This design was run with a modified .lib file in place of the original IHP SG13G2 PDK's. Gate delays, capacitances and power were changed (see the excerpt below), so these are not the results of the original IHP SG13G2. The PDK's .lef, .gds and wire RC files are unchanged.

### src/rtl/fifo_pkg.sv
// Shared sizing helpers for the async FIFO and its read-side stream master.
package fifo_pkg;

  function automatic int clog2(input int v);
    int r;
    r = 0;
    for (int x = v - 1; x > 0; x = x >> 1) r++;
    return r;
  endfunction

  // Width needed to hold 0..depth inclusive.
  function automatic int cnt_w(input int depth);
    return clog2(depth + 1);
  endfunction

  function automatic int ptr_w(input int depth);
    return (depth > 1) ? clog2(depth) : 1;
  endfunction

  // The buffer must absorb every read that can be in flight plus the word being held.
  function automatic bit depth_ok(input int depth, input int rd_latency);
    return (rd_latency >= 1) && (depth >= rd_latency + 1);
  endfunction

endpackage

### src/rtl/fifo_rd_stream_ring.sv
// Single-clock DEPTH x DATA_WIDTH ring buffer; HEAD is the oldest word, straight from storage.
module sync_ring_buf
  import fifo_pkg::*;
#(
  parameter int DATA_WIDTH = 8,
  parameter int DEPTH      = 3
) (
  input  logic                     CLK,
  input  logic                     RST_N,
  input  logic                     PUSH,
  input  logic [DATA_WIDTH-1:0]    PUSH_DATA,
  input  logic                     POP,
  output logic [cnt_w(DEPTH)-1:0]  COUNT,
  output logic [DATA_WIDTH-1:0]    HEAD
);

  localparam int CW = cnt_w(DEPTH);
  localparam int PW = ptr_w(DEPTH);

  logic [DATA_WIDTH-1:0] mem [DEPTH];
  logic [PW-1:0]         wr_ptr;
  logic [PW-1:0]         rd_ptr;

  // Explicit wrap so non-power-of-2 depths are legal.
  function automatic logic [PW-1:0] nxt(input logic [PW-1:0] p);
    return (p == PW'(DEPTH - 1)) ? '0 : p + PW'(1);
  endfunction

  always_ff @(posedge CLK or negedge RST_N) begin
    if (!RST_N) begin
      for (int i = 0; i < DEPTH; i++) mem[i] <= '0;
      wr_ptr <= '0;
      rd_ptr <= '0;
      COUNT  <= '0;
    end else begin
      if (PUSH) begin
        mem[wr_ptr] <= PUSH_DATA;
        wr_ptr      <= nxt(wr_ptr);
      end
      if (POP) rd_ptr <= nxt(rd_ptr);
      COUNT <= COUNT + CW'(PUSH) - CW'(POP);
    end
  end

  assign HEAD = mem[rd_ptr];

endmodule

### src/rtl/fifo_rd_stream.sv
// Read-side master for the async FIFO: prefetches through the RAM read latency into a
// small ring and presents registered words as a valid/ready stream.
module fifo_rd_stream
  import fifo_pkg::*;
#(
  parameter int DATA_WIDTH = 8,
  parameter int RD_LATENCY = 1,
  parameter int BUF_DEPTH  = 3
) (
  input  logic                          CLK,
  input  logic                          RST_N,
  input  logic                          FIFO_EMPTY,
  output logic                          FIFO_REN,
  input  logic [DATA_WIDTH-1:0]         FIFO_R_DATA,
  output logic                          M_VALID,
  input  logic                          M_READY,
  output logic [DATA_WIDTH-1:0]         M_DATA,
  output logic [cnt_w(BUF_DEPTH)-1:0]   LEVEL
);

  localparam int CW = cnt_w(BUF_DEPTH);
  localparam int IW = cnt_w(RD_LATENCY);

  if (!depth_ok(BUF_DEPTH, RD_LATENCY)) begin : g_bad_cfg
    $error("fifo_rd_stream: BUF_DEPTH must be >= RD_LATENCY+1");
  end

  logic [RD_LATENCY-1:0] vld_pipe;
  logic [IW-1:0]         inflight;
  logic [CW-1:0]         count;
  logic                  push;
  logic                  pop;

  assign push = vld_pipe[RD_LATENCY-1];
  assign pop  = M_VALID & M_READY;

  // Credit: every issued read already owns a slot, so the ring can never overflow.
  // Only registered state and EMPTY feed this; M_READY stays off the REN path.
  assign FIFO_REN = RST_N & ~FIFO_EMPTY &
                    ((int'(count) + int'(inflight)) < BUF_DEPTH);

  always_ff @(posedge CLK or negedge RST_N) begin
    if (!RST_N) begin
      vld_pipe <= '0;
      inflight <= '0;
    end else begin
      vld_pipe <= (vld_pipe << 1) | RD_LATENCY'(FIFO_REN);
      inflight <= inflight + IW'(FIFO_REN) - IW'(push);
    end
  end

  sync_ring_buf #(
    .DATA_WIDTH (DATA_WIDTH),
    .DEPTH      (BUF_DEPTH)
  ) u_ring (
    .CLK       (CLK),
    .RST_N     (RST_N),
    .PUSH      (push),
    .PUSH_DATA (FIFO_R_DATA),
    .POP       (pop),
    .COUNT     (count),
    .HEAD      (M_DATA)
  );

  assign M_VALID = (count != '0);
  assign LEVEL   = count;

  a_no_overflow: assert property (@(posedge CLK) disable iff (!RST_N)
    !(push && (count == CW'(BUF_DEPTH))));
  a_no_underflow: assert property (@(posedge CLK) disable iff (!RST_N)
    !(pop && (count == '0)));

endmodule

### config.mk
export PLATFORM = ihp-sg13g2
export DESIGN_NAME = fifo_rd_stream
export DESIGN_NICKNAME = d
export VERILOG_FILES = /design/src/rtl/fifo_pkg.sv /design/src/rtl/fifo_rd_stream_ring.sv /design/src/rtl/fifo_rd_stream.sv
export SDC_FILE = /design/constraint.sdc
export NUM_CORES = 1
export LEC_CHECK = 0
export BUFFER_PORTS_ARGS = -buffer_cell sg13g2_buf_2
export CAP_MARGIN = 0
export CELL_PAD_IN_SITES_DETAIL_PLACEMENT = 2
export CELL_PAD_IN_SITES_GLOBAL_PLACEMENT = 2
export CORE_UTILIZATION = 39
export DETAILED_ROUTE_END_ITERATION = 7
export LIB_FILES = /design/modified/sg13g2_stdcell_typ_1p20V_25C.lib
export PLACE_DENSITY = 0.77
export SYNTH_ARGS = -nofsm -noshare
export SYNTH_HDL_FRONTEND = slang
export SYNTH_HIERARCHICAL = 1
export SYNTH_SLANG_ARGS = --single-unit
### constraint.sdc
create_clock -name CLK -period 1.9 [get_ports CLK]
set_input_delay 0.285 -clock CLK [delete_from_list [all_inputs] [get_ports CLK]]
set_output_delay 0.285 -clock CLK [all_outputs]
set_load 0.1 [all_outputs]
### ihp-sg13g2_excerpts/config.mk
# From ihp-sg13g2/config.mk (excerpt)
# A value set with ?= is a default, which the design's own settings replace.
export DONT_USE_CELLS += \
sg13g2_lgcp_1 \
sg13g2_sighold \
sg13g2_slgcp_1 \
sg13g2_dfrbp_2
export MIN_ROUTING_LAYER    ?= Metal2
export MAX_ROUTING_LAYER    ?= Metal5
### ihp-sg13g2_excerpts/tech.lef
# From ihp-sg13g2/lef/sg13g2_tech.lef (excerpt)
LAYER Metal2
  TYPE ROUTING ;
  DIRECTION VERTICAL ;
  PITCH 0.48 ;
  WIDTH 0.20 ;
END Metal2
LAYER Metal3
  TYPE ROUTING ;
  DIRECTION HORIZONTAL ;
  PITCH 0.42 ;
  WIDTH 0.20 ;
END Metal3
LAYER Metal4
  TYPE ROUTING ;
  DIRECTION VERTICAL ;
  PITCH 0.48 ;
  WIDTH 0.20 ;
END Metal4
LAYER Metal5
  TYPE ROUTING ;
  DIRECTION HORIZONTAL ;
  PITCH 0.42 ;
  WIDTH 0.20 ;
END Metal5
# From ihp-sg13g2/lef/sg13g2_stdcell.lef (excerpt)
SITE CoreSite
  CLASS CORE ;
  SIZE 0.48 BY 3.78 ;
END CoreSite
### ihp-sg13g2_excerpts/setRC.tcl
# From ihp-sg13g2/setRC.tcl (excerpt)
# Resistance in kohm and capacitance in pF, per um of wire. Final timing uses extracted values instead.
set_layer_rc -layer Metal2 -resistance 2.53519E-03 -capacitance 1.69121E-04
set_layer_rc -layer Metal3 -resistance 1.54329E-03 -capacitance 1.82832E-04
set_layer_rc -layer Metal4 -resistance 6.31424E-04 -capacitance 1.66454E-04
set_layer_rc -layer Metal5 -resistance 6.84051E-04 -capacitance 8.57431E-05
set_wire_rc -signal -resistance 2.07259E-03 -capacitance 1.73072E-04
set_wire_rc -clock -resistance 2.48603E-03 -capacitance 1.44812E-04
### ihp-sg13g2_excerpts/modified/cells.lib
/* modified .lib (not the original values) */
/* An excerpt, not the whole library; the values are the modified ones that the flow read. It holds,
   for a selection of cell families, the type with the most total area after synthesis (run 1). It
   also covers part of the worst setup path after layout (run 1). Some of that path's arcs have
   their delay table, with only the index points near the path's slews and loads. Further tables are
   examples, with their first few index points only. Everything else is left out. */
/* /design/modified/sg13g2_stdcell_typ_1p20V_25C.lib (modified) */
library (sg13g2_stdcell_typ_1p20V_25C) {
  delay_model : table_lookup;
  capacitive_load_unit (1,pf);
  leakage_power_unit : "1pW";
  time_unit : "1ns";
  voltage_unit : "1V";
  nom_voltage : 1.2;
  power_lut_template (POWER_7x7ds1) {
    variable_1 : input_transition_time;
    variable_2 : total_output_net_capacitance;
  }
  lu_table_template (TIMING_DELAY_7x7ds1) {
    variable_1 : input_net_transition;
    variable_2 : total_output_net_capacitance;
  }
  power_lut_template (passive_POWER_7x1ds1) {
    variable_1 : input_transition_time;
  }
  cell (sg13g2_a21oi_1) {
    area : 9.072;
    cell_leakage_power : 214.072;
    pin (Y) {
      direction : "output";
      function : "!((A1*A2)+B1)";
      timing () {
        related_pin : "A1";
        timing_sense : negative_unate;
        timing_type : combinational;
        cell_rise (TIMING_DELAY_7x7ds1) {
          index_1 ("0.0186, 0.0966, 0.174");
          index_2 ("0.001, 0.0234");
          values ( \
            "0.0473793, 0.18049", \
            "0.0733743, 0.213274", \
            "0.087604, 0.240837" \
          );
        }
      }
    }
    pin (A1) {
      direction : "input";
      capacitance : 0.00316462;
    }
    pin (A2) {
      direction : "input";
      capacitance : 0.00320196;
    }
    pin (B1) {
      direction : "input";
      capacitance : 0.0030222;
    }
  }
  cell (sg13g2_and2_1) {
    area : 9.072;
    cell_leakage_power : 161.004;
    pin (X) {
      direction : "output";
      function : "(A*B)";
      timing () {
        related_pin : "A";
        timing_sense : positive_unate;
        timing_type : combinational;
        cell_rise (TIMING_DELAY_7x7ds1) {
          index_1 ("0.0186, 0.0966, 0.174");
          index_2 ("0.001, 0.0234");
          values ( \
            "0.0769051, 0.156695", \
            "0.114245, 0.195164", \
            "0.138749, 0.220626" \
          );
        }
      }
    }
    pin (A) {
      direction : "input";
      capacitance : 0.00282224;
    }
    pin (B) {
      direction : "input";
      capacitance : 0.00281509;
    }
  }
  cell (sg13g2_buf_1) {
    area : 7.2576;
    pin (X) {
      direction : "output";
      function : "A";
      timing () {
        related_pin : "A";
        timing_sense : positive_unate;
        timing_type : combinational;
        cell_fall (TIMING_DELAY_7x7ds1) {
          index_1 ("0.0186, 0.0966, 0.174");
          index_2 ("0.001, 0.0234, 0.039, 0.0648");
          values ( \
            "0.0906411, 0.185573, 0.245571, 0.344289", \
            "0.147028, 0.244474, 0.304586, 0.403383", \
            "0.181324, 0.281158, 0.341458, 0.440518" \
          );
        }
      }
    }
    pin (A) {
      direction : "input";
      capacitance : 0.00319138;
    }
  }
  cell (sg13g2_buf_8) {
    area : 23.5872;
    cell_leakage_power : 1059.82;
    pin (X) {
      direction : "output";
      function : "A";
      timing () {
        related_pin : "A";
        timing_sense : positive_unate;
        timing_type : combinational;
        cell_rise (TIMING_DELAY_7x7ds1) {
          index_1 ("0.174, 0.3294");
          index_2 ("0.001, 0.1872");
          values ( \
            "0.203435, 0.33412", \
            "0.264612, 0.402974" \
          );
        }
      }
    }
    pin (A) {
      direction : "input";
      capacitance : 0.0120777;
    }
  }
  cell (sg13g2_dfrbpq_1) {
    area : 48.9888;
    cell_leakage_power : 510.516;
    pin (Q) {
      direction : "output";
      function : "IQ";
    }
    pin (CLK) {
      direction : "input";
      capacitance : 0.00318513;
      internal_power () {
        rise_power (passive_POWER_7x1ds1) {
          index_1 ("0.0186, 0.0966");
          values ( \
            "0.00905838, 0.00874161" \
          );
        }
      }
    }
    pin (D) {
      direction : "input";
      capacitance : 0.00163256;
    }
    pin (RESET_B) {
      direction : "input";
      capacitance : 0.00584966;
    }
    ff (IQ,IQN) {
      clear : "RESET_B'";
      clocked_on : "CLK";
      next_state : "D";
    }
  }
  cell (sg13g2_dfrbpq_2) {
    area : 50.8032;
    pin (Q) {
      direction : "output";
      function : "IQ";
      timing () {
        related_pin : "CLK";
        timing_sense : non_unate;
        timing_type : rising_edge;
        cell_fall (TIMING_DELAY_7x7ds1) {
          index_1 ("0.0186, 0.0966");
          index_2 ("0.001, 0.0468");
          values ( \
            "0.275213, 0.378129", \
            "0.337215, 0.440012" \
          );
        }
      }
    }
    pin (CLK) {
      direction : "input";
      capacitance : 0.00319592;
    }
    pin (D) {
      direction : "input";
      capacitance : 0.00163677;
    }
    pin (RESET_B) {
      direction : "input";
      capacitance : 0.00590033;
    }
    ff (IQ,IQN) {
      clear : "RESET_B'";
      clocked_on : "CLK";
      next_state : "D";
    }
  }
  cell (sg13g2_inv_1) {
    area : 5.4432;
    cell_leakage_power : 88.2045;
    pin (Y) {
      direction : "output";
      function : "!(A)";
      timing () {
        related_pin : "A";
        timing_sense : negative_unate;
        timing_type : combinational;
        cell_rise (TIMING_DELAY_7x7ds1) {
          index_1 ("0.0186, 0.0966");
          index_2 ("0.001, 0.0234");
          values ( \
            "0.024472, 0.101027", \
            "0.0474017, 0.151581" \
          );
        }
      }
    }
    pin (A) {
      direction : "input";
      capacitance : 0.00361299;
    }
  }
  cell (sg13g2_mux2_1) {
    area : 18.144;
    cell_leakage_power : 445.874;
    pin (X) {
      direction : "output";
      function : "(!S*A0)+(S*A1)";
      timing () {
        related_pin : "A0";
        timing_sense : positive_unate;
        timing_type : combinational;
        cell_rise (TIMING_DELAY_7x7ds1) {
          index_1 ("0.0186, 0.0966");
          index_2 ("0.001, 0.0234, 0.039");
          values ( \
            "0.0839835, 0.159055, 0.206242", \
            "0.121735, 0.19716, 0.24445" \
          );
        }
      }
      internal_power () {
        related_pin : "S";
        rise_power (POWER_7x7ds1) {
          index_1 ("0.0186, 0.0966, 0.174");
          index_2 ("0.001, 0.0234, 0.039");
          values ( \
            "0.00635374, 0.00662016, 0.00663941", \
            "0.0062898, 0.00654271, 0.00658359", \
            "0.00626796, 0.00647131, 0.00651443" \
          );
        }
      }
    }
    pin (A0) {
      direction : "input";
      capacitance : 0.00283616;
    }
    pin (A1) {
      direction : "input";
      capacitance : 0.0029423;
    }
    pin (S) {
      direction : "input";
      capacitance : 0.00515132;
    }
  }
  cell (sg13g2_nand2_1) {
    area : 7.2576;
    cell_leakage_power : 88.5577;
    pin (Y) {
      direction : "output";
      function : "!(A*B)";
      timing () {
        related_pin : "A";
        timing_sense : negative_unate;
        timing_type : combinational;
        cell_rise (TIMING_DELAY_7x7ds1) {
          index_1 ("0.0186, 0.0966");
          index_2 ("0.001, 0.0234, 0.039");
          values ( \
            "0.0388478, 0.148531, 0.222464", \
            "0.0747366, 0.221467, 0.298038" \
          );
        }
      }
    }
    pin (A) {
      direction : "input";
      capacitance : 0.00380943;
    }
    pin (B) {
      direction : "input";
      capacitance : 0.00393112;
    }
  }
  cell (sg13g2_nor2b_1) {
    area : 9.072;
    cell_leakage_power : 156.31;
    pin (Y) {
      direction : "output";
      function : "!(A+!B_N)";
      timing () {
        related_pin : "A";
        timing_sense : negative_unate;
        timing_type : combinational;
        cell_rise (TIMING_DELAY_7x7ds1) {
          index_1 ("0.0186, 0.0966");
          index_2 ("0.001, 0.0234");
          values ( \
            "0.0519233, 0.247089", \
            "0.0856335, 0.298939" \
          );
        }
      }
    }
    pin (A) {
      direction : "input";
      capacitance : 0.00385899;
    }
    pin (B_N) {
      direction : "input";
      capacitance : 0.00299103;
    }
  }
  cell (sg13g2_o21ai_1) {
    area : 9.072;
    cell_leakage_power : 248.214;
    pin (Y) {
      direction : "output";
      function : "!((A1+A2)*B1)";
      timing () {
        related_pin : "A1";
        timing_sense : negative_unate;
        timing_type : combinational;
        cell_rise (TIMING_DELAY_7x7ds1) {
          index_1 ("0.0186, 0.0966, 0.174");
          index_2 ("0.001, 0.0234, 0.039");
          values ( \
            "0.0782046, 0.261644, 0.387251", \
            "0.111558, 0.299557, 0.425496", \
            "0.133244, 0.332005, 0.458405" \
          );
        }
      }
      internal_power () {
        related_pin : "B1";
        rise_power (POWER_7x7ds1) {
          index_1 ("0.0186, 0.0966");
          index_2 ("0.001, 0.0234, 0.039");
          values ( \
            "0.00176066, 0.00229458, 0.00228666", \
            "0.00160122, 0.0020492, 0.00208971" \
          );
        }
      }
    }
    pin (A1) {
      direction : "input";
      capacitance : 0.00445045;
    }
    pin (A2) {
      direction : "input";
      capacitance : 0.00440959;
    }
    pin (B1) {
      direction : "input";
      capacitance : 0.00423671;
    }
  }
  cell (sg13g2_or2_1) {
    area : 9.072;
    cell_leakage_power : 224.045;
    pin (X) {
      direction : "output";
      function : "(A+B)";
      timing () {
        related_pin : "A";
        timing_sense : positive_unate;
        timing_type : combinational;
        cell_rise (TIMING_DELAY_7x7ds1) {
          index_1 ("0.0186, 0.0966");
          index_2 ("0.001, 0.0234, 0.039");
          values ( \
            "0.0749677, 0.162714, 0.220479", \
            "0.124395, 0.212837, 0.270674" \
          );
        }
      }
    }
    pin (A) {
      direction : "input";
      capacitance : 0.00254281;
    }
    pin (B) {
      direction : "input";
      capacitance : 0.00236603;
    }
  }
  cell (sg13g2_xnor2_1) {
    area : 14.5152;
    cell_leakage_power : 385.639;
    pin (Y) {
      direction : "output";
      function : "!(A^B)";
      timing () {
        related_pin : "A";
        timing_sense : non_unate;
        timing_type : combinational;
        cell_rise (TIMING_DELAY_7x7ds1) {
          index_1 ("0.0186, 0.0966");
          index_2 ("0.001, 0.0234");
          values ( \
            "0.0592917, 0.203192", \
            "0.0893122, 0.238255" \
          );
        }
      }
    }
    pin (A) {
      direction : "input";
      capacitance : 0.0053407;
    }
    pin (B) {
      direction : "input";
      capacitance : 0.00483389;
    }
  }
}
Results with the modified .lib:
# ---- Word level (Yosys, flattened, before mapping)
# Cells that the tools add are included.
dict set report word_totals {
  in_bits 12
  regBits 32
}
dict set report op_classes {
  mux 8
  reduce_logical 2
  n_eq_ne 2
  addsub 7
  bitwise 6
  order_cmp 4
}
# op n
set op_table {}
lappend op_table {{bitwise mux 24 bit} 1}
lappend op_table {{two-way mux 8 bit} 3}
lappend op_table {{binary-select mux 8 bit (select 2 bit)} 1}
lappend op_table {{demux 8 bit (select 2 bit)} 1}
lappend op_table {{greater-or-equal comparator 3 bit (second input constant)} 2}
lappend op_table {{inverter 2 -> 3 bit} 2}
lappend op_table {{adder 2 x 1 -> 2 bit (second input constant)} 2}
lappend op_table {{== test 2 bit (second input constant)} 2}
lappend op_table {{two-way mux 2 bit} 2}
lappend op_table {{adder 2 x 1 -> 3 bit} 1}
lappend op_table {{AND 1 bit} 3}
lappend op_table {{less-than comparator 3 x 1 -> 1 bit (second input constant)} 1}
lappend op_table {{less-than comparator 3 x 2 -> 1 bit (second input constant)} 1}
lappend op_table {{adder 2 x 1 -> 2 bit} 1}
lappend op_table {{nonzero test 2 bit} 1}
lappend op_table {{subtractor 2 x 1 -> 2 bit} 1}
lappend op_table {{adder 1 bit} 1}
lappend op_table {{logical AND 1 bit} 1}
lappend op_table {{inverter 1 bit} 1}
lappend op_table {{subtractor 1 bit} 1}

# ---- Depth between registers and ports, before layout
# Gate-level depths: netlist (run 1).
dict set report logic_depth {
  depth_word 6
  mapped_depth 6
  mapped_depth_nobuf 6
}

# ---- Cells and area by module
# The synthesis (run 1) kept the hierarchy.
# module seq_area_each_um2 area_per_inst_um2 cells_each n_inst
set modules_own_cells {}
lappend modules_own_cells {sync_ring_buf 1469.7 2462.1 111 1}
lappend modules_own_cells {fifo_rd_stream 98.0 199.6 13 1}

# ---- Worst setup path before layout (run 1)
# No wires, ideal clock.
dict set report synth_timing {
  path_type {reg2reg}
  startpoint {reg u_ring.COUNT[0]}
  endpoint {reg u_ring.COUNT[1]}
  t_arrival_ns 2.343
  period_less_slack_ns 2.603
  setup_slack_ns -0.703
  stages_incl_launch_ff 7
  setup_ns 0.259
  path_buffers 0
  cell_sequence {dfrbpq_1 -> or2_1 -> nand2_1 -> inv_1 -> nand3b_1 -> o21ai_1 -> xor2_1}
}
dict set report synth_via {
  elab_chain_len 3
  word_cells_on_any_way 4
}
# item line
set synth_rtl {}
lappend synth_rtl {{start, declared} fifo_rd_stream_ring.sv:13} ;# output logic [cnt_w(DEPTH)-1:0] COUNT,
lappend synth_rtl {{start signal, assigned} fifo_rd_stream_ring.sv:41} ;# COUNT <= COUNT + CW'(PUSH) - CW'(POP);
lappend synth_rtl {{nonzero test 2 bit} fifo_rd_stream.sv:65} ;# assign M_VALID = (count != '0);
lappend synth_rtl {{net M_VALID} fifo_rd_stream.sv:15} ;# output logic M_VALID,
lappend synth_rtl {{AND 1 bit} fifo_rd_stream.sv:35} ;# assign pop = M_VALID & M_READY;
lappend synth_rtl {{net pop} fifo_rd_stream.sv:32} ;# logic pop;
lappend synth_rtl {{subtractor 2 x 1 -> 2 bit} fifo_rd_stream_ring.sv:41}
# The timed path passes the listed nets, and every way through them passes these cells.
# A chain may end at the register's enable or synchronous reset.

# ---- Final worst setup path (run 1)
dict set report layout_timing {
  startpoint {reg u_ring.rd_ptr[1]}
  endpoint {out M_DATA[0]}
}
dict set report layout_via {
  elab_chain_len 4
}
# item line
set layout_rtl {}
lappend layout_rtl {{start, declared} fifo_rd_stream_ring.sv:22} ;# logic [PW-1:0] rd_ptr;
lappend layout_rtl {{start signal, assigned} fifo_rd_stream_ring.sv:40} ;# if (POP) rd_ptr <= nxt(rd_ptr);
lappend layout_rtl {{inverter 2 -> 3 bit (not written as such)} fifo_rd_stream_ring.sv:45} ;# assign HEAD = mem[rd_ptr];
lappend layout_rtl {{binary-select mux 8 bit (select 2 bit)} fifo_rd_stream_ring.sv:45}
lappend layout_rtl {{two-way mux 8 bit (not written as such) (2 in a row)} fifo_rd_stream_ring.sv:45}
lappend layout_rtl {{end, declared} fifo_rd_stream.sv:17} ;# output logic [DATA_WIDTH-1:0] M_DATA,
# Every way passes these cells. The select of a mux whose other input is x is not followed.

# ---- The excerpt's cells in the synthesized netlist (run 1)
# cell_type n total_area_um2
set synth_cell_usage {}
lappend synth_cell_usage {dfrbpq_1 32 1567.6}
lappend synth_cell_usage {mux2_1 25 453.6}
lappend synth_cell_usage {o21ai_1 12 108.9}
lappend synth_cell_usage {a21oi_1 10 90.7}
lappend synth_cell_usage {nor2b_1 9 81.6}
lappend synth_cell_usage {nand2_1 11 79.8}
lappend synth_cell_usage {xnor2_1 2 29.0}
lappend synth_cell_usage {buf_8 1 23.6}
lappend synth_cell_usage {buf_1 2 14.5}
lappend synth_cell_usage {inv_1 2 10.9}
lappend synth_cell_usage {and2_1 1 9.1}
lappend synth_cell_usage {or2_1 1 9.1}
lappend synth_cell_usage {{types not in the excerpt (8)} 16 183.3}
lappend synth_cell_usage {{all cells} 124 2661.7}

# ---- Worst setup path after layout (run 1), arc by arc
# Extracted parasitics: loads include the wires, and delays are computed at the effective capacitance, not at the whole load.
dict set report layout_launch {
  path_type {reg2out}
  launch_clk_at_ns 0.4566
}
# cell_type arc edge_in_out input_wire_delay_ns in_slew_ns fanout load_pF arc_delay_ns out_arrival_ns
set layout_arcs {}
lappend layout_arcs {dfrbpq_2 {CLK -> Q} {rise -> fall} 0.0000 0.0766 2 0.0102 0.3419 0.7985}
lappend layout_arcs {buf_1 {A -> X} {fall -> fall} 0.0001 0.0484 3 0.0202 0.1940 0.9926}
lappend layout_arcs {buf_1 {A -> X} {fall -> fall} 0.0002 0.1216 4 0.0256 0.2646 1.2575}
lappend layout_arcs {o21ai_1 {A1 -> Y} {fall -> rise} 0.0004 0.1480 1 0.0152 0.2500 1.5079}
lappend layout_arcs {buf_8 {A -> X} {rise -> rise} 0.0002 0.2168 1 0.1026 0.2919 1.8000}
dict set report layout_capture {
  t_arrival_ns 1.8014
  required_time_ns 1.6150
  setup_slack_ns -0.1864
}

Results with the modified .lib:
==> out/results.ini, run 1 <==
[setup_path]
reg2reg_depth=4
cp_data_required_time_ns=1.62
crit_chain=buf_1, buf_1, o21ai_1, buf_8
critPathSlowestCell=dfrbpq_2
crit_buf_inv=3
rrSetupSlack_ns=0.29
cp_top_family=buffers and inverters
cp_common_cell=buf_1
critPathMaxFanout=4
r2r_start=push
reg2reg_to=u_ring/mem[23]
cp-end-kind=primary output
cp.arrival_ns=1.80
crit_path_start_kind=flop
path_class=reg -> out
slowest_delay_ns=0.34

[detailed_routing]
drc=0
drt_iter0_markers=19
detail-route-antenna-nets=0
vias_per_cell=5.94
drt_wl_total_um=5320
dr.pass1.iters=4
vias=1046
wl_per_cell_um=30.2

[floorplanning]
core_region_area_sq_um=6520
die-area_sq_um=13800
die_height_um=118
tap_cells=0
start_util=0.409
ioPinCount=24
die_w_um=118
rows=21

[synthesis]
synth_common_cells=dfrbpq_1 (32), mux2_1 (25), o21ai_1 (12), nand2_1 (11), a21oi_1 (10)
yosysMostFrequentCell=dfrbpq_1
synth_comb_area_leader=multiplexers
synth_mux_area_frac=0.170
synth_area_leaders=dfrbpq_1 (59%), mux2_1 (17%), o21ai_1 (4.1%)
synth_compound_area_frac=0.0750
synth_top_area_share=0.589
synth_cells=124
ys_ff_latch=32
synth_flop_cell=dfrbpq_1
synthSimpleGateAreaFrac=0.117
synthDistinctLibCells=20
yosys_warnings=4
synth.cell_area_sq_um=2660
syn-mean-instance-area_sq_um=21.5
syn-num-nets=136
synth_xor_area_frac=0.0218
synth_area_leader_cell=dfrbpq_1
synth-seq-area-share=0.589

[grt]
overflow=0
antenna_found_initial=0
track_usage=0.0579
grt_max_degree=9
first_global_vias=1211
grt_pass1_wl_um=8570

[power]
seqPwrFrac=0.418
power.density_nw_per_um2=918
p_leak_nw=337
sw_frac_of_total=0.441
internal_power_mw=1.72
clockPowerShare=0.111
comb_power_share=0.471
p_sw_mw=1.36
peakVddDrop_mv=8.54

[cts]
clock_path_buffers=2
clkLatencyLatePin_ns=0.46
numCtsBuffers=9
clk_pin_slew_ns=0.08
cts_sinks=32
ctsHtreeMaxLevel=3
cts_root_buf=buf_4
cts_tree=done

[final_layout]
fin_area_sq_um=3350
seqCellArea_sq_um=1570
final_util=0.515
diodes=0
area_growth_pct=26.0
fill_cells=398
fin_nets=183
stdcell_count=176
drive_above_1_share=0.352
multi_input_area_sq_um=1060

[run]
maxCapViolCount=0

[run_status]
status=finished with violations
violations=setup timing

[min_path]
min_to=u_ring/mem[16]
worstHoldPathCells=2
hp-start=FIFO_R_DATA[0]
hold_class=in -> reg

[sta]
drv_fanout=0
finalHoldViolations=0
fin_ws_ns=-0.186
tns_ns=-1.26
finalClockSkew_ns=0.00726
drv_slew=0
hold-worst-slack_ns=0.111
setup_violations=8
tightest_slew_ns=0.377
rsz0062_at_grt=yes
min_period_ns=2.09
fmaxAchievable_ghz=0.479
max_slew_margin=0.850
min_period_over_period=1.10

[placed_design]
dp.final_hpwl_um=3600
io_buffer_count=23
place_area_sq_um=2940
place_inst=156
place_congestion=0.466

-- power groups by stage --
stage	combinational, mW	clock, mW	sequential, mW
after CTS	1.46	0.346	1.29
after detailed placement	1.23	0	1.29
after global routing	1.54	0.375	1.32
after global placement	1.21	0	1.27
after floorplan	0.954	0	1.31
final	1.45	0.341	1.29
-- routing by layer --
metal / track usage / part of all wire / routed length (um) / up-vias
Metal1: - / - / - / 546
Metal2: 0.157 / 0.59 / 3160 / 498
Metal3: 0.0839 / 0.41 / 2160 / 2
Metal4: 0 / 0.00019 / 1 / 0
Metal5: 0 / 0 / 0 / -
-- layout by cell type, fill, tap and decap left out, drive strengths merged --
| cell | Yosys | routed |
|---|---|---|
| nand2 | 12 | 12 |
| nor2b | 13 | 13 |
| and2 | 1 | 1 |
| or2 | 1 | 1 |
| mux2 | 25 | 25 |
| nand3b | 2 | 2 |
| dfrbpq | 32 | 32 |
| xnor2 | 2 | 2 |
| a21oi | 10 | 10 |
| o21ai | 12 | 12 |
| nor2 | 1 | 1 |
| inv | 2 | 2 |
| xor2 | 2 | 2 |
| buf | 5 | 57 |
| nand2b | 4 | 4 |
-- state kept, by name, summed over array words and instances (netlist names) --
register       flops
u_ring/COUNT       2
u_ring/wr_ptr      2
u_ring/rd_ptr      2
inflight           1
push               1
u_ring/mem        24
-- timing repair --
action,in CTS,in global routing
endpoints found under the setup margin,8,17
pin swaps,3,5
hold buffers,0,0
gates cloned,0,0
resized for setup,29,2
setup buffers,3,1
endpoints found under the hold margin,0,0
-- per-stage QoR --
step | total power, mW | worst slack, ns
after CTS | 3.10 | -0.167
after floorplan | 2.26 | -0.0126
after global placement | 2.47 | 0.172
after global routing | 3.23 | -0.294
after detailed placement | 2.52 | 0.116
final | 3.08 | -0.186
-- logic make-up (layout without fill, tap and decap cells) --
family	after synthesis	in the layout
buf+inv	7	59
flops	32	32
compound gates	22	22
mux	25	25
xor+xnor	4	4
simple gates	34	34
-- layout make-up --
| cell class | count | area share |
|---|---|---|
| Inverter | 2 | 0.00379 |
| Clock buffer | 16 | 0.0541 |
| Multi-Input combinational cell | 85 | 0.315 |
| Sequential cell | 32 | 0.469 |
| Timing Repair Buffer | 41 | 0.158 |
-- how the worst max path moves through the flow --
stage | from | to | slack, ns | cells past startpoint
4_1_cts | u_ring/rd_ptr[0] | M_DATA[0] | -0.17 | 5
2_1_floorplan | u_ring/COUNT[1] | u_ring/COUNT[1] | -0.01 | 6
3_3_place_gp | u_ring/rd_ptr[1] | M_DATA[7] | 0.17 | 4
6_report | u_ring/rd_ptr[1] | M_DATA[0] | -0.19 | 4
5_1_grt | u_ring/rd_ptr[0] | M_DATA[1] | -0.29 | 5
3_5_place_dp | u_ring/rd_ptr[1] | M_DATA[6] | 0.12 | 4
No activity file was read; power rests on OpenSTA's default activity.
==> run 2, diff against run 1 <==
--- a/config.mk
+++ b/config.mk
@@ -13,6 +13,7 @@
 export DETAILED_ROUTE_END_ITERATION = 7
 export LIB_FILES = /design/modified/sg13g2_stdcell_typ_1p20V_25C.lib
 export PLACE_DENSITY = 0.77
+export SETUP_SLACK_MARGIN = 0.05
 export SYNTH_ARGS = -nofsm -noshare
 export SYNTH_HDL_FRONTEND = slang
 export SYNTH_HIERARCHICAL = 1
Results with the modified .lib:
==> run 2 against run 1 <==
Net effect:
- sequential power is essentially flat
- count of clock-buffer cells in the layout is the same
- highest routed layer unchanged
- clock skew grew 0.0072 ns
- largest power group unchanged
- global-route usage is essentially flat
- the flow still finishes with violations (setup timing)
==> out/results.ini, run 2 (synthesis results as in run 1) <==
[run_status]
status=finished with violations
violations=setup timing

[sta]
min_period_ns=2.12
drv_slew=0
finalHoldViolations=0
finalClockSkew_ns=0.0144
fmaxAchievable_ghz=0.471
rsz0062_at_grt=yes
max_slew_margin=0.833
fin_ws_ns=-0.224
setup_violations=8
drv_fanout=0
min_period_over_period=1.12
tightest_slew_ns=0.420
tns_ns=-1.61

[final_layout]
fill_cells=393
stdcell_count=179
final_common_cell=dfrbpq_1
drive_above_1_share=0.363
fin_nets=186
final_util=0.521
fin_area_sq_um=3400
top_register=u_ring/mem
diodes=0
final_cell_mix=dfrbpq_1 (28), mux2_1 (25), buf_2 (20), buf_1 (15), buf_4 (14)
seqCellArea_sq_um=1570
area_growth_pct=27.6
multi_input_area_sq_um=1060
largest_reg_flops=24

[grt]
overflow=0
track_usage=0.0578
first_global_vias=1227
grt_max_degree=9
antenna_found_initial=0
grt_pass1_wl_um=8340

[setup_path]
critPathMaxFanout=5
rrSetupSlack_ns=0.34
cp_data_required_time_ns=1.62
cp-end-kind=primary output
reg2reg_depth=4
crit_path_start_kind=flop
path_class=reg -> out
cp.arrival_ns=1.84

[detailed_routing]
drt_wl_total_um=5380
highest_layer=Metal4
wl_metal4_um=34
wl_metal2_um=3090
vias=1061
vias_per_cell=5.93
wl_per_cell_um=30.1
drc=0
routed-wl-metal3_um=2260
dr.pass1.iters=4
detail-route-antenna-nets=0
drt_iter0_markers=67

[power]
power.density_nw_per_um2=910
peakVddDrop_mv=4.34
p_leak_nw=337

[floorplanning]
ioPinCount=24
die_height_um=118
tap_cells=0
core_region_area_sq_um=6520
start_util=0.409
rows=21
die-area_sq_um=13800
die_w_um=118

[placed_design]
place_inst=157
io_buffer_count=23
place_congestion=0.468
place_area_sq_um=2970
dp.final_hpwl_um=3920

[min_path]
worstHoldPathCells=2
hold_class=in -> reg

[cts]
clk_pin_slew_ns=0.08
ctsHtreeMaxLevel=3
hold_buffers=0
clock_path_buffers=2
clkLatencyLatePin_ns=0.47
cts_sinks=32
cts_tree=done
numCtsBuffers=9
cts_root_buf=buf_4

[run]
maxCapViolCount=0

[run 2: cell types whose count changed in the layout (fill, tap and decap cells not counted)]
cell and change:
nand2_2 +1, buf_8 +1, nor2b_1 +1, nor2b_2 -1, buf_2 +2, nand2_1 -1
[run 2: area by class of cell]
type	count	area share
timing repair buffer	44	0.168
multi-input combinational	85	0.311
sequential	32	0.464
inverter	2	0.00374
clock buffer	16	0.0534
[run 2: worst max-delay path: stages (launching register included)]
cell and delay, ns:
dfrbpq_2 0.41, nor2b_2 0.19, buf_2 0.25, nand2_2 0.10, o21ai_1 0.12, buf_8 0.30
[run 2: final timing paths]
kind	from	to
max	u_ring/rd_ptr[0]	M_DATA[3]
min	FIFO_R_DATA[3]	u_ring/mem[3]
max reg2reg	push	u_ring/mem[20]
min in group asynchronous	RST_N	u_ring/mem[7]
max in group asynchronous	RST_N	u_ring/mem[12]
min reg2reg	u_ring/mem[22]	u_ring/mem[22]
[run 2: where the power goes]
group	total (mW)	internal [mW]	switching [mW]
registers	1.29	1.12	0.172
clock network	0.340	0.139	0.201
logic	1.46	0.472	0.990
total	3.09	1.73	1.36
[run 2: repair_timing]
item / in CTS / in global routing
setup endpoints to repair: 8 / 16
pin swaps: 2 / 5
gates resized for setup: 20 / 14
setup buffers: 5 / 1
[run 2: per-layer routing]
metal | up-vias | GRT usage
Metal5 | - | 0
Metal4 | 0 | 0
Metal3 | 6 | 0.0893
Metal2 | 505 | 0.150
Metal1 | 550 | -
[run 2: stage by stage]
step / total power [mW] / setup slack (ns) / hold slack [ns]
2_1_floorplan: 2.26 / -0.0126 / 0.445
3_3_place_gp: 2.49 / 0.115 / 0.460
3_5_place_dp: 2.54 / 0.0452 / 0.464
4_1_cts: 3.07 / -0.229 / 0.0877
5_1_grt: 3.24 / -0.372 / 0.0666
6_report: 3.09 / -0.224 / 0.103
==> run 3, diff against run 2 <==
--- a/config.mk
+++ b/config.mk
@@ -11,10 +11,10 @@
 export CELL_PAD_IN_SITES_GLOBAL_PLACEMENT = 2
 export CORE_UTILIZATION = 39
 export DETAILED_ROUTE_END_ITERATION = 7
+export HOLD_SLACK_MARGIN = 0.08
 export LIB_FILES = /design/modified/sg13g2_stdcell_typ_1p20V_25C.lib
-export PLACE_DENSITY = 0.77
+export PLACE_DENSITY = 0.78
 export SETUP_SLACK_MARGIN = 0.05
 export SYNTH_ARGS = -nofsm -noshare
 export SYNTH_HDL_FRONTEND = slang
-export SYNTH_HIERARCHICAL = 1
 export SYNTH_SLANG_ARGS = --single-unit
Results with the modified .lib:
==> run 3 against run 2 <==
Net effect:
- setup slack worse by 0.096 ns
- hold slack better by 0.016 ns
- highest routed layer unchanged
- largest cell class unchanged
- total power decreased by 4.0%
- clock skew shrank 0.0030 ns
- global-route usage is 0.44 points higher
- critical endpoint is now M_DATA[7]
- the run still ends with setup timing unresolved
- flip-flop and latch count did not move
==> out/results.ini, run 3 <==
[run_status]
status=finished with violations
violations=setup timing

[setup_path]
path_class=reg -> out
crit_chain=nor2b_2, buf_8, nand2_1, o21ai_1, buf_8
slowest_delay_ns=0.37
cp_common_cell=buf_8
cp_data_required_time_ns=1.62
cp-end-kind=primary output
cp.arrival_ns=1.94
critPathMaxFanout=4
critPathSlowestCell=dfrbpq_1
crit_path_start_kind=flop

[synthesis]
synth_area_leader_cell=dfrbpq_1
synth_common_cells=dfrbpq_1 (32), mux2_1 (25), a21oi_1 (12), nor2b_1 (12), o21ai_1 (11)
synth.cell_area_sq_um=2650
synth_flop_cell=dfrbpq_1
ys_ff_latch=32
yosys_warnings=1
synthDistinctLibCells=22
syn-mean-instance-area_sq_um=21.4
synth_area_leaders=dfrbpq_1 (59%), mux2_1 (17%), a21oi_1 (4.1%)
synth-seq-area-share=0.592
yosysMostFrequentCell=dfrbpq_1
synth_top_area_share=0.592
synth_cells=124
syn-num-nets=136

[floorplanning]
core_region_area_sq_um=6520
start_util=0.407
ioPinCount=24
die_height_um=117
die-area_sq_um=13800
die_w_um=117
tap_cells=0
rows=21

[grt]
track_usage=0.0622
grt_pass1_wl_um=9080
first_global_vias=1253
antenna_found_initial=0
overflow=0
grt_max_degree=9

[final_layout]
area_growth_pct=32.0
drive_above_1_share=0.305
largest_reg_flops=24
fin_nets=194
diodes=0
final_common_cell=dfrbpq_1
top_register=u_ring.mem
final_util=0.537
final_cell_mix=dfrbpq_1 (29), mux2_1 (25), buf_1 (20), buf_2 (19), buf_8 (14)

[min_path]
hold_class=in -> reg

[sta]
tns_ns=-2.36
fmaxAchievable_ghz=0.450
rsz0062_at_grt=yes
setup_violations=8
max_slew_margin=0.823
finalClockSkew_ns=0.0114
fin_ws_ns=-0.320
min_period_over_period=1.17
finalHoldViolations=0
min_period_ns=2.22
drv_slew=0
drv_fanout=0
tightest_slew_ns=0.443

[cts]
clk_pin_slew_ns=0.08
cts_root_buf=buf_4
clock_path_buffers=2
cts_sinks=32
cts_tree=done
ctsHtreeMaxLevel=3
clkLatencyLatePin_ns=0.47
numCtsBuffers=9

[placed_design]
place_congestion=0.465
dp.final_hpwl_um=4140
io_buffer_count=23
dp_slack_ns=-0.00424

[run]
maxCapViolCount=0

[detailed_routing]
vias=1140
drc=0
wl_per_cell_um=34.9
detail-route-antenna-nets=0
dr.pass1.iters=4
vias_per_cell=6.10
drt_iter0_markers=75
drt_wl_total_um=6520

[power]
peakVddDrop_mv=5.16
power.density_nw_per_um2=848
fin_total_pwr_mw=2.97
p_leak_nw=337

-- run 3: changes by cell type after synthesis, moves of 2 or more --
| cell | delta |
|---|---|
| a21oi_1 | +2 |
| inv_1 | -2 |
| nand3_1 | +2 |
| nand3b_1 | -2 |
| nor2b_1 | +3 |
| nor2b_2 | -2 |
-- run 3: power by group --
group / internal, mW / total, mW / switching [mW]
clock: 0.139 / 0.355 / 0.216
sequential: 1.08 / 1.24 / 0.160
combinational: 0.441 / 1.37 / 0.928
total: 1.66 / 2.97 / 1.30
-- run 3: path summary, 6_finish.rpt --
path | startpoint | end | slack (ns) | depth (start not counted)
min in group asynchronous | RST_N | u_ring.mem[19] | 0.48 | 2
worst min-delay path | FIFO_R_DATA[1] | u_ring.mem[17] | 0.12 | 2
worst max-delay path | u_ring.rd_ptr[0] | M_DATA[7] | -0.32 | 5
worst max register to register | push | u_ring.mem[11] | 0.13 | 4
max in group asynchronous | RST_N | u_ring.mem[13] | 0.45 | 5
worst min register to register | u_ring.mem[17] | u_ring.mem[17] | 0.50 | 1
-- run 3: stage by stage --
stage / instances / hold WS [ns] / cell area [sq um]
after floorplan: 124 / 0.445 / 2710
after global placement: 162 / 0.461 / 3010
after detailed placement: 163 / 0.467 / 3020
after CTS: 181 / 0.0899 / 3330
after global routing: 187 / 0.0790 / 3500
final: 187 / 0.119 / 3500
-- run 3: kinds of logic after synthesis --
family                    after synthesis  share of synthesized area
buffers and inverters                   6                     0.0267
and+or+nand+nor                        35                      0.116
AOI/OAI and AO/OA                      24                     0.0836
xor gates and xnor gates                2                     0.0110
muxes                                  25                      0.171
DFF                                    32                      0.592
-- run 3: layout make-up --
cell class,instances,area (sq um)
Fill cell,368,3020
Clock buffer,16,181
Sequential cell,32,1570
Inverter,1,7.26
Multi-Input combinational cell,86,1040
Timing Repair Buffer,52,695
-- run 3: critical path, delay by kind of cell (launching register included) --
| family | cells | cell delay, ns |
|---|---|---|
| DFF | 1 | 0.37 |
| AOI/OAI and AO/OA | 1 | 0.14 |
| and+or+nand+nor | 2 | 0.42 |
| buffers and inverters | 2 | 0.54 |
-- run 3: layer usage --
layer   wire (um)  GRT usage  vias to the layer above
Metal2       3990      0.171                      547
Metal1          -          -                      576
Metal4         67          0                        0
Metal5          0          0                        -
Metal3       2470     0.0885                       17
-- run 3: what timing repair did --
action,in CTS,in global routing
hold buffers,0,6
hold endpoints to repair,0,10
setup endpoints to repair,8,9
resized for setup,19,10
setup buffers,2,0
